$ cat config.mk
export PLATFORM = asap7
export DESIGN_NAME = d_flipflop
export DESIGN_NICKNAME = d
export VERILOG_FILES = /design/src/rtl/d_flipflop_pkg.sv /design/src/rtl/d_flipflop_parity.sv /design/src/rtl/d_flipflop.sv
export SDC_FILE = /design/constraint.sdc
export NUM_CORES = 1
export LEC_CHECK = 0
export BUFFER_PORTS_ARGS = -buffer_cell BUFx2_ASAP7_75t_R
export CAP_MARGIN = 10
export CELL_PAD_IN_SITES_DETAIL_PLACEMENT = 1
export CELL_PAD_IN_SITES_GLOBAL_PLACEMENT = 1
export CORE_AREA = 1 1 5.1 5.3
export CORNER = WC
export CTS_CLUSTER_SIZE = 14
export DETAILED_ROUTE_END_ITERATION = 10
export DIE_AREA = 0 0 6.1 6.3
export HOLD_SLACK_MARGIN = 5.0
export PLACE_DENSITY = 0.5
export SETUP_SLACK_MARGIN = 5.0
export SLEW_MARGIN = 5
export SYNTH_ARGS = -nofsm -noshare
export SYNTH_HDL_FRONTEND = slang
export SYNTH_SLANG_ARGS = --single-unit
$ cat constraint.sdc
# times in ps, capacitances in fF
create_clock -name clk -period 245 [get_ports clk]
set_input_delay 24.5 -clock clk [delete_from_list [all_inputs] [get_ports clk]]
set_output_delay 24.5 -clock clk [all_outputs]
set_load 1 [all_outputs]
$ cat src/rtl/d_flipflop_pkg.sv
// ---------------------------------------------------------------------------
// d_flipflop_pkg
// Shared definitions for the d_flipflop register primitive:
//   DFF_DEFAULT_WIDTH      - default data width
//   DFF_DEFAULT_RESET_VAL  - default per-bit reset/clear value
//   bit_edge_t / bit_edge  - per-bit rise/fall detection from old/new values
// ---------------------------------------------------------------------------
package d_flipflop_pkg;

    localparam int   DFF_DEFAULT_WIDTH     = 1;
    localparam logic DFF_DEFAULT_RESET_VAL = 1'b0;

    // Edge flags for one bit, packed so a caller can unpack it straight
    // into {rise, fall} with a concatenation.
    typedef struct packed {
        logic rise;
        logic fall;
    } bit_edge_t;

    function automatic bit_edge_t bit_edge(input logic old_bit, input logic new_bit);
        bit_edge_t e;
        e.rise = ~old_bit & new_bit;
        e.fall = old_bit & ~new_bit;
        return e;
    endfunction

endpackage

$ cat src/rtl/d_flipflop_parity.sv
// ---------------------------------------------------------------------------
// d_flipflop_parity
// Parity guard for d_flipflop (only instantiated when D_FLIPFLOP_PARITY_EN
// is defined). Stores the parity of every value written into the register
// and flags a sticky error when the register's current contents no longer
// match the stored parity.
// Ports:
//   clk, rst_n  - clock, asynchronous active-low reset
//   clr         - synchronous clear (clears the error, reloads reset parity)
//   en          - load enable of the guarded register
//   d           - data being loaded into the guarded register
//   q           - current contents of the guarded register
//   parity_err  - registered, sticky parity error flag
// ---------------------------------------------------------------------------
module d_flipflop_parity #(
    parameter int               WIDTH     = 1,
    parameter logic [WIDTH-1:0] RESET_VAL = '0
) (
    input  logic             clk,
    input  logic             rst_n,
    input  logic             clr,
    input  logic             en,
    input  logic [WIDTH-1:0] d,
    input  logic [WIDTH-1:0] q,
    output logic             parity_err
);

    logic par_reg;

    // Stored parity tracks exactly what the register was told to hold,
    // so a corrupted register bit shows up as a disagreement with ^q.
    always_ff @(posedge clk or negedge rst_n) begin
        if (!rst_n) begin
            par_reg    <= ^RESET_VAL;
            parity_err <= 1'b0;
        end else if (clr) begin
            par_reg    <= ^RESET_VAL;
            parity_err <= 1'b0;
        end else begin
            if (en) begin
                par_reg <= ^d;
            end
            if ((^q) != par_reg) begin
                parity_err <= 1'b1;
            end
        end
    end

endmodule

$ cat src/rtl/d_flipflop.sv
// ---------------------------------------------------------------------------
// d_flipflop
// Parameterised rising-edge D register with load enable, synchronous clear,
// previous-value stage and per-bit rise/fall/change flags.
// Optional parity guard enabled by defining D_FLIPFLOP_PARITY_EN, which adds
// the parity_err output.
// Ports:
//   clk      - rising-edge clock
//   rst_n    - asynchronous active-low reset
//   D        - data to capture
//   en       - load enable (1 = capture D, 0 = hold)
//   clr      - synchronous clear to RESET_VAL, priority over en
//   Q        - registered data
//   Q_n      - bitwise complement of Q
//   q_prev   - value Q held before its most recent update
//   rise     - per-bit 0->1 flags for the last update
//   fall     - per-bit 1->0 flags for the last update
//   changed  - OR-reduction of rise|fall
//   parity_err (D_FLIPFLOP_PARITY_EN only) - sticky parity error
// ---------------------------------------------------------------------------
module d_flipflop
    import d_flipflop_pkg::*;
#(
    parameter int               WIDTH     = DFF_DEFAULT_WIDTH,
    parameter logic [WIDTH-1:0] RESET_VAL = {WIDTH{DFF_DEFAULT_RESET_VAL}}
) (
    input  logic             clk,
    input  logic             rst_n,
    input  logic [WIDTH-1:0] D,
    input  logic             en,
    input  logic             clr,
    output logic [WIDTH-1:0] Q,
    output logic [WIDTH-1:0] Q_n,
    output logic [WIDTH-1:0] q_prev,
    output logic [WIDTH-1:0] rise,
    output logic [WIDTH-1:0] fall,
    output logic             changed
`ifdef D_FLIPFLOP_PARITY_EN
    ,
    output logic             parity_err
`endif
);

    logic [WIDTH-1:0] q_reg,    q_next;
    logic [WIDTH-1:0] prev_reg, prev_next;
    logic [WIDTH-1:0] rise_reg, rise_next;
    logic [WIDTH-1:0] fall_reg, fall_next;

    // Next-state selection: clr beats en, and any update (even one that
    // rewrites the same value) refreshes q_prev. Flags only live for the
    // cycle after an update, so they default to zero.
    always_comb begin
        q_next    = q_reg;
        prev_next = prev_reg;
        rise_next = '0;
        fall_next = '0;
        if (clr) begin
            q_next = RESET_VAL;
        end else if (en) begin
            q_next = D;
        end
        if (clr || en) begin
            prev_next = q_reg;
            for (int i = 0; i < WIDTH; i++) begin
                {rise_next[i], fall_next[i]} = bit_edge(q_reg[i], q_next[i]);
            end
        end
    end

    always_ff @(posedge clk or negedge rst_n) begin
        if (!rst_n) begin
            q_reg    <= RESET_VAL;
            prev_reg <= RESET_VAL;
            rise_reg <= '0;
            fall_reg <= '0;
        end else begin
            q_reg    <= q_next;
            prev_reg <= prev_next;
            rise_reg <= rise_next;
            fall_reg <= fall_next;
        end
    end

    assign Q       = q_reg;
    assign Q_n     = ~q_reg;
    assign q_prev  = prev_reg;
    assign rise    = rise_reg;
    assign fall    = fall_reg;
    assign changed = |(rise_reg | fall_reg);

`ifdef D_FLIPFLOP_PARITY_EN
    d_flipflop_parity #(
        .WIDTH     (WIDTH),
        .RESET_VAL (RESET_VAL)
    ) u_parity (
        .clk        (clk),
        .rst_n      (rst_n),
        .clr        (clr),
        .en         (en),
        .d          (D),
        .q          (q_reg),
        .parity_err (parity_err)
    );
`endif

endmodule

$ cat asap7_excerpts/config.mk
# From asap7/config.mk (excerpt)
# A value set with ?= is a default, which the design's own settings replace.
export DONT_USE_CELLS          = *x1p*_ASAP7* *xp*_ASAP7*
export DONT_USE_CELLS          += SDF* ICG*
export PLACE_DENSITY ?= 0.60
export MIN_ROUTING_LAYER       ?= M2
export MIN_CLK_ROUTING_LAYER   ?= M4
export MAX_ROUTING_LAYER       ?= M7
$ cat asap7_excerpts/tech.lef
# From asap7/lef/asap7_tech_1x_201209.lef (excerpt)
LAYER M2
  TYPE ROUTING ;
  DIRECTION HORIZONTAL ;
  WIDTH 0.018 ;
  PITCH 0.045 0.036 ;
END M2
LAYER M3
  TYPE ROUTING ;
  DIRECTION VERTICAL ;
  PITCH 0.036 ;
  WIDTH 0.018 ;
END M3
LAYER M4
  TYPE ROUTING ;
  DIRECTION HORIZONTAL ;
  PITCH 0.048 ;
  WIDTH 0.024 ;
END M4
LAYER M5
  TYPE ROUTING ;
  DIRECTION VERTICAL ;
  PITCH 0.048 ;
  WIDTH 0.024 ;
END M5
LAYER M6
  TYPE ROUTING ;
  DIRECTION HORIZONTAL ;
  PITCH 0.064 ;
  WIDTH 0.032 ;
END M6
LAYER M7
  TYPE ROUTING ;
  DIRECTION VERTICAL ;
  PITCH 0.064 ;
  WIDTH 0.032 ;
  TYPE ROUTING ;
  DIRECTION VERTICAL ;
END M7
# From asap7/lef/asap7sc7p5t_28_R_1x_220121a.lef (excerpt)
SITE asap7sc7p5t
  CLASS CORE ;
  SIZE 0.054 BY 0.270 ;
END asap7sc7p5t
$ cat asap7_excerpts/setRC.tcl
# From asap7/setRC.tcl (excerpt)
# Resistance in kohm and capacitance in fF, per um of wire. Final timing uses extracted values instead.
set_layer_rc -layer M2 -resistance 4.62311E-02 -capacitance 1.84542E-01
set_layer_rc -layer M3 -resistance 3.63251E-02 -capacitance 1.53955E-01
set_layer_rc -layer M4 -resistance 2.03083E-02 -capacitance 1.89434E-01
set_layer_rc -layer M5 -resistance 1.93005E-02 -capacitance 1.71593E-01
set_layer_rc -layer M6 -resistance 1.18619E-02 -capacitance 1.76146E-01
set_layer_rc -layer M7 -resistance 1.25311E-02 -capacitance 1.47030E-01
set_wire_rc -signal -resistance 3.23151E-02 -capacitance 1.73323E-01
set_wire_rc -clock -resistance 5.13971E-02 -capacitance 1.44549E-01
$ cat asap7_excerpts/cells.lib
/* Parts of the Liberty data used for synthesis and timing (excerpt, values as in the source).
   Cells: for some kinds of gate, the type with the most instances after synthesis of run 1. It also
   covers part of the worst setup path after synthesis of run 1. Delay tables are given for some
   arcs of that path, cut to the rows and columns near its slews and loads. Further tables are
   examples, with their first few index points only. Units and nominal conditions, the same in each
   file, are given once. Other cells, attributes and tables are omitted. */
/* asap7/lib/NLDM/asap7sc7p5t_INVBUF_RVT_SS_nldm_220122.lib.gz */
library (asap7sc7p5t_INVBUF_RVT_SS_nldm_211120) {
  delay_model : table_lookup;
  capacitive_load_unit (1,ff);
  leakage_power_unit : "1pW";
  time_unit : "1ps";
  voltage_unit : "1V";
  nom_temperature : 100;
  nom_voltage : 0.63;
  operating_conditions (PVT_0P63V_100C) {
    process : 1;
    temperature : 100;
    voltage : 0.63;
  }
  lu_table_template (delay_template_7x7_x1) {
    variable_1 : input_net_transition;
    variable_2 : total_output_net_capacitance;
  }
  cell (INVx1_ASAP7_75t_R) {
    area : 0.04374;
    leakage_power () {
      value : 707.158;
    }
    pin (Y) {
      direction : output;
      function : "!A";
    }
    pin (A) {
      direction : input;
      capacitance : 0.578766;
    }
  }
  cell (INVx2_ASAP7_75t_R) {
    area : 0.05832;
    pin (Y) {
      direction : output;
      function : "!A";
      timing () {
        related_pin : "A";
        timing_sense : negative_unate;
        timing_type : combinational;
        cell_rise (delay_template_7x7_x1) {
          index_1 ("40, 80, 160");
          index_2 ("1.44, 2.88, 5.76");
          values ( \
            "19.1038, 26.0429, 36.1645", \
            "25.2373, 34.8508, 49.1032", \
            "33.0349, 46.119, 65.9546" \
          );
        }
      }
    }
    pin (A) {
      direction : input;
      capacitance : 1.10936;
    }
  }
}
/* asap7/lib/NLDM/asap7sc7p5t_OA_RVT_SS_nldm_211120.lib.gz */
library (asap7sc7p5t_OA_RVT_SS_nldm_211120) {
  lu_table_template (delay_template_7x7_x1) {
    variable_1 : input_net_transition;
    variable_2 : total_output_net_capacitance;
  }
  cell (OA21x2_ASAP7_75t_R) {
    area : 0.10206;
    leakage_power () {
      value : 2495.68;
    }
    pin (Y) {
      direction : output;
      function : "(A1 * B) + (A2 * B)";
      timing () {
        related_pin : "A1";
        timing_sense : positive_unate;
        timing_type : combinational;
        cell_rise (delay_template_7x7_x1) {
          index_1 ("20, 40, 80");
          index_2 ("1.44, 2.88");
          values ( \
            "35.1807, 40.9632", \
            "41.7221, 47.4843", \
            "52.1148, 57.9889" \
          );
        }
      }
    }
    pin (A1) {
      direction : input;
      capacitance : 0.513005;
    }
    pin (A2) {
      direction : input;
      capacitance : 0.542924;
    }
    pin (B) {
      direction : input;
      capacitance : 0.531608;
    }
  }
}
/* asap7/lib/NLDM/asap7sc7p5t_SEQ_RVT_SS_nldm_220123.lib */
library (asap7sc7p5t_SEQ_RVT_SS_nldm_220123) {
  lu_table_template (delay_template_7x7) {
    variable_1 : input_net_transition;
    variable_2 : total_output_net_capacitance;
  }
  power_lut_template (passive_power_template_7x1) {
    variable_1 : input_transition_time;
  }
  cell (DFFASRHQNx1_ASAP7_75t_R) {
    area : 0.37908;
    leakage_power () {
      value : 4004.39;
    }
    pin (QN) {
      direction : output;
      function : "IQN";
      timing () {
        related_pin : "CLK";
        timing_sense : non_unate;
        timing_type : rising_edge;
        cell_fall (delay_template_7x7) {
          index_1 ("5, 10");
          index_2 ("2.88, 5.76");
          values ( \
            "103.894, 124.444", \
            "105.75, 126.286" \
          );
        }
      }
    }
    pin (CLK) {
      direction : input;
      capacitance : 0.433982;
      internal_power () {
        when : "(!D * !RESETN * !SETN * !QN)";
        rise_power (passive_power_template_7x1) {
          index_1 ("5, 10, 20");
          values ( \
            "0.212268, 0.210696, 0.208206" \
          );
        }
      }
    }
    pin (D) {
      direction : input;
      capacitance : 0.527811;
    }
    pin (RESETN) {
      direction : input;
      capacitance : 0.704025;
    }
    pin (SETN) {
      direction : input;
      capacitance : 1.02641;
    }
    ff (IQN,IQNN) {
      clear : "!SETN";
      clocked_on : "CLK";
      next_state : "!D";
      preset : "!RESETN";
    }
  }
}
After elaboration in Yosys (flattened, before gate mapping)
Cells that the tools add are included.
{"block": "classes", "n_addsub": 0, "mul": 0, "div_mod_pow": 0, "magnitude_cmp": 0, "eq_ne": 0, "n_shift": 0, "mux": 4, "bitwise_logic": 5, "reduce_logical": 1}
{"op": "$mux W1", "count": 4}
{"op": "$and A1 B1 Y1", "count": 2}
{"op": "$not A1 Y1", "count": 2}
{"op": "$logic_or A1 B1 Y1", "count": 1}
{"op": "$or A1 B1 Y1", "count": 1}
{"block": "word_totals", "ff_bits": 4, "latchBits": 0, "mem_bits_rw": 0, "mem_bits_ro": 0, "input_bits": 5, "output_inout_bits": 6, "elab_cells": 14, "mem_count": 0}

Logic depth before layout (Yosys ltp)
Gate-level depths: netlist of run 1.
{"block": "logic_depth", "ltp_word": 5, "mapped_depth": 3, "mapped_depth_nobuf": 3}

Least setup slack after synthesis of run 1
Ideal clock, no wire load.
{"block": "synth_timing", "path_type": "reg-to-reg", "startpoint": "register q_reg (netlist: Q)", "endpoint": "register prev_reg (netlist: q_prev)", "setup_time_ps": 34.0, "t_arrival_ps": 168.9, "required_time_ps": 211.0, "slack_ps": 42.1, "path_stages_with_launch": 3, "n_path_buf": 0, "synth_period_minus_slack_ps": 202.9, "cell_sequence": "DFFASRHQNx1 -> INVx2 -> OA21x2"}
{"element": "from (decl)", "line": "d_flipflop.sv:44", "text": "logic [WIDTH-1:0] q_reg, q_next;"}
{"element": "from (signal assigned)", "line": "d_flipflop.sv:77", "text": "q_reg <= q_next;"}
{"element": "to (signal assigned)", "line": "d_flipflop.sv:78", "text": "prev_reg <= prev_next;"}
{"element": "to (decl)", "line": "d_flipflop.sv:45", "text": "logic [WIDTH-1:0] prev_reg, prev_next;"}
No word-level cell between the ends.

Worst setup path in the final report of run 1
{"block": "layout_timing", "startpoint": "register q_reg (netlist: Q)", "endpoint": "output port Q"}
{"element": "to (decl)", "line": "d_flipflop.sv:32", "text": "output logic [WIDTH-1:0] Q,"}
No word-level cell between the ends.

Cells and area after synthesis of run 1, for the excerpt's cell types
{"cell_type": "DFFASRHQNx1", "count": 4, "total_area_um2": 1.516}
{"cell_type": "INVx1", "count": 4, "total_area_um2": 0.175}
{"cell_type": "OA21x2", "count": 2, "total_area_um2": 0.204}
{"cell_type": "INVx2", "count": 1, "total_area_um2": 0.058}
{"cell_type": "types not in the excerpt (8)", "count": 10, "total_area_um2": 0.831}
{"cell_type": "total", "count": 21, "total_area_um2": 2.785}

Slew, load and delay along the worst setup path after synthesis of run 1
Ideal clock, no wire load.
{"block": "synth_launch", "path_type": "reg-to-reg", "launch_clk_at_ps": 0.0}
{"cell_type": "DFFASRHQNx1", "arc": "CLK->QN", "edge_in_out": "rise->fall", "in_slew_ps": 0.0, "fanout": 4, "output_load_fF": 3.60, "arc_delay_ps": 107.1}
{"cell_type": "INVx2", "arc": "A->Y", "edge_in_out": "fall->rise", "in_slew_ps": 66.8, "fanout": 3, "output_load_fF": 1.96, "arc_delay_ps": 26.3}
{"cell_type": "OA21x2", "arc": "A1->Y", "edge_in_out": "rise->rise", "in_slew_ps": 31.7, "fanout": 1, "output_load_fF": 0.53, "arc_delay_ps": 35.4}
{"block": "synth_capture", "t_arrival_ps": 168.9, "required_time_ps": 211.0, "slack_ps": 42.1}

==> results_dict.tcl, run 1 <==
set metrics [dict create \
    endpoint_kind "output pin" \
    ant_nets 0 \
    crit_required_ps 221 \
    io_pins 11 \
    cts.sinks 4 \
    grt_pass1_vias 238 \
    slew_headroom 0.813 \
    final_area_sq_um 5.04 \
    cts_buffers 3 \
    synth_warnings 1 \
    cp-startpoint "Q$_DFF_PN0_" \
    path_clk_slew_ps 14 \
    h-tree-depth 1 \
    placementRows 15 \
    die_area_sq_um 38.4 \
    rrSetupSlack_ps 14 \
    cts-root-buf "BUFx2" \
    die_h_microns 6.30 \
    die_w_microns 6.10 \
    insertion_delay_ps 49 \
    io_buffers 10 \
    fin_hold_ws_ps 13.0 \
    drv_cap 0 \
    core_area_sq_um 16.4 \
    avgRoutedWirePerCell_microns 0.803 \
    startpoint_type "register" \
    leakage_nw 48.1 \
    diodes 0 \
    nNetsFinal 48 \
    maxSlewViolCount 0 \
    fin_tns_setup_ps 0 \
    vdd_drop_max_v 0.00140 \
    cts_max_path_buffers 2 \
    grt_pass1_wl_microns 88 \
    drt-total-wl_microns 57 \
    ys_ff_latch 4 \
    dpl_cell_area_sq_um 4.52 \
    reg2reg_depth 3 \
    crit_path_end "Q" \
    final-hold-violation-count 0 \
    drt_iter0_drc 0 \
    synth.cell_area_sq_um 2.79 \
    fmax_mhz 4310 \
    synth_cells 21 \
    cts_tree "built" \
    crit_type "reg2out" \
    route.detailed.drc 0 \
    r2r-start "Q$_DFF_PN0_" \
    cp_max_fo 3 \
    grt_max_degree 6 \
    dp.cells 64 \
    worstPathArrival_ps 208 \
    mostFrequentLayoutCells "BUFx2 (16), DFFASRHQNx1 (4), TIEHIx1 (4), INVx1 (4)" \
    groute.usage.overall 0.0192 \
    initial_core_util 0.170 \
    syn_to_final_growth_pct 81.1 \
    fin_crit_sh 0.947 \
    synthDistinctLibCells 12 \
    routabilityCongestion 0.475 \
    gr-total-overflow 0 \
    vias_per_cell 3.27 \
    tightest_slew_ps 59.9 \
    hpwl_microns 49.5 \
    setup_viol 0 \
    final_cells 71 \
    dr_total_vias 232 \
    rsz0062_at_grt "yes" \
    hold_path_class "in2async" \
    period_minus_slack_ps 232 \
    drive_gt1_frac 0.585 \
    avgSynthCellArea_sq_um 0.133 \
    fin_worst_skew_ps 1.60 \
    status "finished clean" \
    reg2reg_to "Q$_DFF_PN0_" \
    powerDensity_nw_per_um2 6800 \
    drt-pass1-iter-count 1 \
    final_common_cell "BUFx2" \
    yosysSeqAreaShare 0.545 \
]
==> Yosys cell counts (all sizes together) <==
library cell | n | area share
AND2 | 2 | 0.063
AND3 | 1 | 0.037
AO21 | 1 | 0.031
DFFASRHQN | 4 | 0.54
INV | 6 | 0.11
NAND2 | 1 | 0.031
NOR2 | 2 | 0.063
OA21 | 2 | 0.073
OR3 | 1 | 0.031
TIEHI | 1 | 0.016
==> power by group <==
group / internal [mW] / switching, mW
Clock: 0.00956 / 0.00543
Combinational: 0.00421 / 0.00331
Sequential: 0.0111 / 0.000674
==> worst min path at each step <==
stage,endpoint,slack [ps]
after floorplan,Q$_DFF_PN0_,-4
after global placement,q_prev$_DFFE_PN0P_,20
after detailed placement,q_prev$_DFFE_PN0P_,21
after CTS,q_prev$_DFFE_PN0P_,13
after global routing,rise$_DFF_PN0_,14
final,q_prev$_DFFE_PN0P_,13
==> cell type report <==
class	instances	area, sq um
Clock buffer	3	0.219
Multi-Input combinational cell	10	0.919
Tap cell	30	0.875
Timing Repair Buffer	14	1.04
Tie cell	4	0.175
Sequential cell	4	1.52
Fill cell	113	11.4
Inverter	6	0.306
==> cells by family (layout without fill, tap and decap cells) <==
family,Yosys count,in the layout,synth area share
simple gates,7,7,0.225
buf+inv,6,23,0.110
flops,4,4,0.545
compound gates,3,3,0.105
other cells,1,4,0.0157
==> routing by layer <==
layer / vias to the layer above / track usage / wire [microns]
M1: 97 / - / -
M2: 117 / 0.0308 / 21
M3: 15 / 0.0301 / 23
M4: 3 / 0.0172 / 10
M5: 0 / 0.0196 / 2
M6: 0 / 0 / 0
M7: - / 0 / 0
==> per-stage QoR <==
stage / util / total power, mW / setup WS (ps)
floorplan: - / 0.0153 / 42.1
global placement: 0.276 / 0.0186 / 40.4
detailed placement: 0.276 / 0.0187 / 39.9
CTS: 0.302 / 0.0344 / 9.38
global route: 0.308 / 0.0358 / 4.01
finish: 0.308 / 0.0343 / 12.9
==> timing repair <==
action	4_1_cts	5_1_grt
setup buffers	1	1
setup endpoints to repair	1	1
hold buffers	2	0
hold endpoints to repair	4	0
gates resized for setup	0	1
==> worst max-delay path: stages (launching register included) <==
cell,delay (ps)
DFFASRHQNx1,105
INVx2,24
BUFx3,29
(Power assumes the default switching activity.)
==> inputs of run 2 (changes only) <==
--- a/config.mk
+++ b/config.mk
@@ -7,7 +7,7 @@
 export LEC_CHECK = 0
 export BUFFER_PORTS_ARGS = -buffer_cell BUFx2_ASAP7_75t_R
 export CAP_MARGIN = 10
-export CELL_PAD_IN_SITES_DETAIL_PLACEMENT = 1
+export CELL_PAD_IN_SITES_DETAIL_PLACEMENT = 0
 export CELL_PAD_IN_SITES_GLOBAL_PLACEMENT = 1
 export CORE_AREA = 1 1 5.1 5.3
 export CORNER = WC
@@ -17,7 +17,6 @@
 export HOLD_SLACK_MARGIN = 5.0
 export PLACE_DENSITY = 0.5
 export SETUP_SLACK_MARGIN = 5.0
-export SLEW_MARGIN = 5
 export SYNTH_ARGS = -nofsm -noshare
 export SYNTH_HDL_FRONTEND = slang
 export SYNTH_SLANG_ARGS = --single-unit
==> run 2 against run 1 <==
Against the previous run: setup slack worse by 0.28 ps; first-iteration DRC count unchanged; flip-flop and latch count unchanged; sequential share of layout area unchanged; global-route usage up 0.12 points.
==> results_dict.tcl, run 2 (synthesized netlist as in run 1, its figures left out) <==
set metrics [dict create \
    status "finished clean" \
    final_common_cell "BUFx2" \
    grt_util_m2 0.0329 \
    cp_max_fo 3 \
    grt_max_degree 6 \
    grt_pass1_wl_microns 95 \
    vias_per_cell 3.30 \
    grt_pass1_vias 258 \
    hold_path_class "in2async" \
    h-tree-depth 1 \
    use_m4 0.0183 \
    io_pins 11 \
    pre_cts_ws_ps 38.6 \
    crit_required_ps 221 \
    final_cells 71 \
    fill_cells 103 \
    initial_core_util 0.170 \
    dpl_cell_area_sq_um 4.52 \
    cts.sinks 4 \
    cts-root-buf "BUFx2" \
    period_minus_slack_ps 232 \
    setup_viol 0 \
    final-hold-violation-count 0 \
    route.detailed.drc 0 \
    fin_hold_ws_ps 13.1 \
    cts_buffers 3 \
    slew_headroom 0.811 \
    drive_gt1_frac 0.585 \
    syn_to_final_growth_pct 81.1 \
    fin_crit_sh 0.949 \
    top_usage_layer "M2" \
    powerDensity_nw_per_um2 6800 \
    tightest_slew_ps 60.6 \
    io_buffers 10 \
    placementRows 15 \
    fmax_mhz 4300 \
    dp.cells 64 \
    nNetsFinal 48 \
    ant_nets 0 \
    final_area_sq_um 5.04 \
    cts_tree "built" \
    gr-total-overflow 0 \
    maxSlewViolCount 0 \
    worstPathArrival_ps 208 \
    insertion_delay_ps 49 \
    drt-total-wl_microns 54 \
    fin_worst_skew_ps 1.50 \
    endpoint_kind "output pin" \
    rsz0062_at_grt "yes" \
    crit_type "reg2out" \
    die_area_sq_um 38.4 \
    leakage_nw 48.1 \
    die_h_microns 6.30 \
    drt_iter0_drc 0 \
    vdd_drop_max_v 0.00133 \
    cts_max_path_buffers 2 \
    design_power_total_uw 34.3 \
    core_area_sq_um 16.4 \
    final_util 0.308 \
    grt_use_m3 0.0325 \
    dr_total_vias 234 \
    path_clk_slew_ps 14 \
    drt-pass1-iter-count 1 \
    hpwl_microns 47.2 \
    setup_ws_ps 12.6 \
    avgRoutedWirePerCell_microns 0.761 \
    diodes 0 \
    mostFrequentLayoutCells "BUFx2 (16), DFFASRHQNx1 (4), TIEHIx1 (4), INVx1 (4)" \
    routabilityCongestion 0.475 \
    drv_cap 0 \
    fin_tns_setup_ps 0 \
    groute.usage.overall 0.0204 \
    startpoint_type "register" \
    die_w_microns 6.10 \
]
-- run 2: cell counts in the layout (fill, tap and decap cells not counted) --
No cell type changed its count.
-- run 2: worst max-delay path: stages (launching register included) --
cell         delay, ps
DFFASRHQNx1        105
INVx2               24
BUFx3               29
-- run 2: area by class of cell --
class                      count  area [sq um]  share of cell area
multi-input combinational     10         0.919               0.182
timing repair buffer          14          1.04               0.205
inverter                       6         0.306              0.0607
sequential                     4          1.52               0.301
tie                            4         0.175              0.0347
tap                           30         0.875               0.173
clock buffer                   3         0.219              0.0434
-- run 2: report_power, final --
part           switching (mW)  internal (mW)
sequential           0.000685         0.0111
clock                 0.00543        0.00956
combinational         0.00328        0.00421
-- run 2: repair_timing --
action                                  in CTS  in global routing
hold buffers                                 2                  0
hold endpoints to repair                     4                  0
setup buffers                                1                  1
endpoints found under the setup margin       1                  1
resized for setup                            0                  1
-- run 2: layer usage --
metal  up-vias  wire length (microns)  share of wire
M7           -                      0              0
M6           0                      0              0
M5           0                      2          0.037
M4           3                     12           0.22
M3          15                     21           0.39
M2         119                     18           0.33
M1          97                      -              -
-- run 2: worst paths after layout --
path	start	endpoint	slack [ps]	cells past startpoint
worst max-delay path	Q$_DFF_PN0_	Q	13	2
worst min-delay path	rst_n	q_prev$_DFFE_PN0P_	13	3
worst max register to register	Q$_DFF_PN0_	Q$_DFF_PN0_	15	3
worst min register to register	Q$_DFF_PN0_	fall$_DFF_PN0_	121	2
max in group asynchronous	rst_n	Q$_DFF_PN0_	216	3
min in group clk	clr	Q$_DFF_PN0_	19	3
==> inputs of run 3 (changes only) <==
--- a/config.mk
+++ b/config.mk
@@ -11,11 +11,13 @@
 export CELL_PAD_IN_SITES_GLOBAL_PLACEMENT = 1
 export CORE_AREA = 1 1 5.1 5.3
 export CORNER = WC
+export CTS_BUF_LIST = BUFx8_ASAP7_75t_R
 export CTS_CLUSTER_SIZE = 14
 export DETAILED_ROUTE_END_ITERATION = 10
 export DIE_AREA = 0 0 6.1 6.3
 export HOLD_SLACK_MARGIN = 5.0
 export PLACE_DENSITY = 0.5
+export RECOVER_POWER = 100
 export SETUP_SLACK_MARGIN = 5.0
 export SYNTH_ARGS = -nofsm -noshare
 export SYNTH_HDL_FRONTEND = slang
==> run 3 against run 2 <==
Against the previous run: routed wire length increased by 1.9%; clock power increased to 2.6 times the previous value; final area increased by 6.1%; die area unchanged; sequential power about the same; non-clock buffer count unchanged; critical path depth unchanged; flip-flop and latch count unchanged; clock skew decreased by 0.90 ps; first-iteration DRC count unchanged; critical path type unchanged; critical endpoint unchanged; largest cell class unchanged; highest routed layer unchanged.
==> results_dict.tcl, run 3 (synthesized netlist as in run 1, its figures left out) <==
set metrics [dict create \
    fin_tns_setup_ps 0 \
    drv_cap 0 \
    rsz0062_at_grt "yes" \
    period_minus_slack_ps 236 \
    groute.usage.overall 0.0219 \
    drive_gt1_frac 0.585 \
    endpoint_kind "output pin" \
    reg2reg_depth 3 \
    route.detailed.drc 0 \
    fin_worst_skew_ps 0.592 \
    hold_path_class "in2async" \
    drt-total-wl_microns 55 \
    crit_type "reg2out" \
    grt_pass1_wl_microns 99 \
    design_power_total_uw 57.9 \
    fin_crit_sh 0.965 \
    vias_per_cell 3.28 \
    pre_cts_ws_ps 38.6 \
    m2Wirelength_microns 18 \
    grt_pass1_vias 265 \
    final_common_cell "BUFx2" \
    cts_max_path_buffers 2 \
    status "finished clean" \
    mostFrequentLayoutCells "BUFx2 (13), DFFASRHQNx1 (4), TIEHIx1 (4), INVx1 (4), BUFx8 (3)" \
    tightest_slew_ps 60.5 \
    fin_hold_ws_ps 5.83 \
    drt_iter0_drc 0 \
    ant_nets 0 \
    cts-root-buf "BUFx8" \
    cp-startpoint "Q$_DFF_PN0_" \
    io_pins 11 \
    grt_max_degree 6 \
    rrSetupSlack_ps 15 \
    core_area_sq_um 16.4 \
    routabilityCongestion 0.475 \
    crit_required_ps 221 \
    fill_cells 100 \
    drt-pass1-iter-count 1 \
    multi_input_area_sq_um 0.919 \
    nNetsFinal 48 \
    setup_ws_ps 8.56 \
    cp_max_fo 3 \
    wl_m3_microns 21 \
    leakage_nw 55.1 \
    cts_tree "built" \
    final-hold-violation-count 0 \
    diodes 0 \
    die_area_sq_um 38.4 \
    seq_area_sq_um 1.52 \
    h-tree-depth 1 \
    placementRows 15 \
    cts.sinks 4 \
    hpwl_microns 47.2 \
    path_clk_slew_ps 13 \
    route.m4.wl_microns 12 \
    fmax_mhz 4230 \
    avgRoutedWirePerCell_microns 0.775 \
    gr-total-overflow 0 \
    io_buffers 10 \
    die_w_microns 6.10 \
    final_util 0.326 \
    maxSlewViolCount 0 \
    initial_core_util 0.170 \
    syn_to_final_growth_pct 92.1 \
    r2r-start "Q$_DFF_PN0_" \
    startpoint_type "register" \
    dr_total_vias 233 \
    worstPathArrival_ps 212 \
    insertion_delay_ps 57 \
    slew_headroom 0.811 \
    die_h_microns 6.30 \
    setup_viol 0 \
    powerDensity_nw_per_um2 10800 \
    vdd_drop_max_v 0.00311 \
    cts_buffers 3 \
]
-- run 3: cell types whose count changed in the layout (fill, tap and decap cells not counted) --
| cell | change |
|---|---|
| BUFx2 | -3 |
| BUFx8 | +3 |
-- run 3: what timing repair did --
action,4_1_cts,5_1_grt
endpoints found under the hold margin,4,0
endpoints found under the setup margin,2,1
hold buffers,2,0
gates resized for setup,1,0
setup buffers,2,0
-- run 3: critical path, cell delays in order (launching register included) --
cell	delay (ps)
DFFASRHQNx1	105
INVx2	22
BUFx3	28
-- run 3: metrics by stage --
step                instance area [sq um]  instances
floorplan                            2.92         24
global placement                     4.52         64
detailed placement                   4.52         64
CTS                                  5.35         71
global route                         5.35         71
finish                               5.35         71
-- run 3: cell type report --
type / count / area share
Tap cell: 30 / 0.163
Timing Repair Buffer: 14 / 0.193
Sequential cell: 4 / 0.283
Inverter: 6 / 0.0572
Clock buffer: 3 / 0.0981
Tie cell: 4 / 0.0327
Multi-Input combinational cell: 10 / 0.172
-- run 3: report_power, final --
| group | switching [mW] | internal [mW] | leakage, nW |
|---|---|---|---|
| sequential | 0.000683 | 0.0111 | 8.15 |
| combinational | 0.00327 | 0.00421 | 37.1 |
| clock | 0.00638 | 0.0322 | 9.90 |
-- run 3: path summary, 6_finish.rpt --
| kind | to |
|---|---|
| min in group clk | Q$_DFF_PN0_ |
| max in group asynchronous | rise$_DFF_PN0_ |
| worst max-delay path | Q |
| worst min-delay path | q_prev$_DFFE_PN0P_ |
| worst max register to register | Q$_DFF_PN0_ |
| worst min register to register | q_prev$_DFFE_PN0P_ |
-- run 3: metal layers --
layer  vias up  global-route usage  part of all wire
M7           -                   0                 0
M6           0                   0                 0
M5           0              0.0229             0.055
M2         116              0.0329              0.33
M4           5              0.0218              0.22
M3          15              0.0342              0.38
M1          97                   -                 -
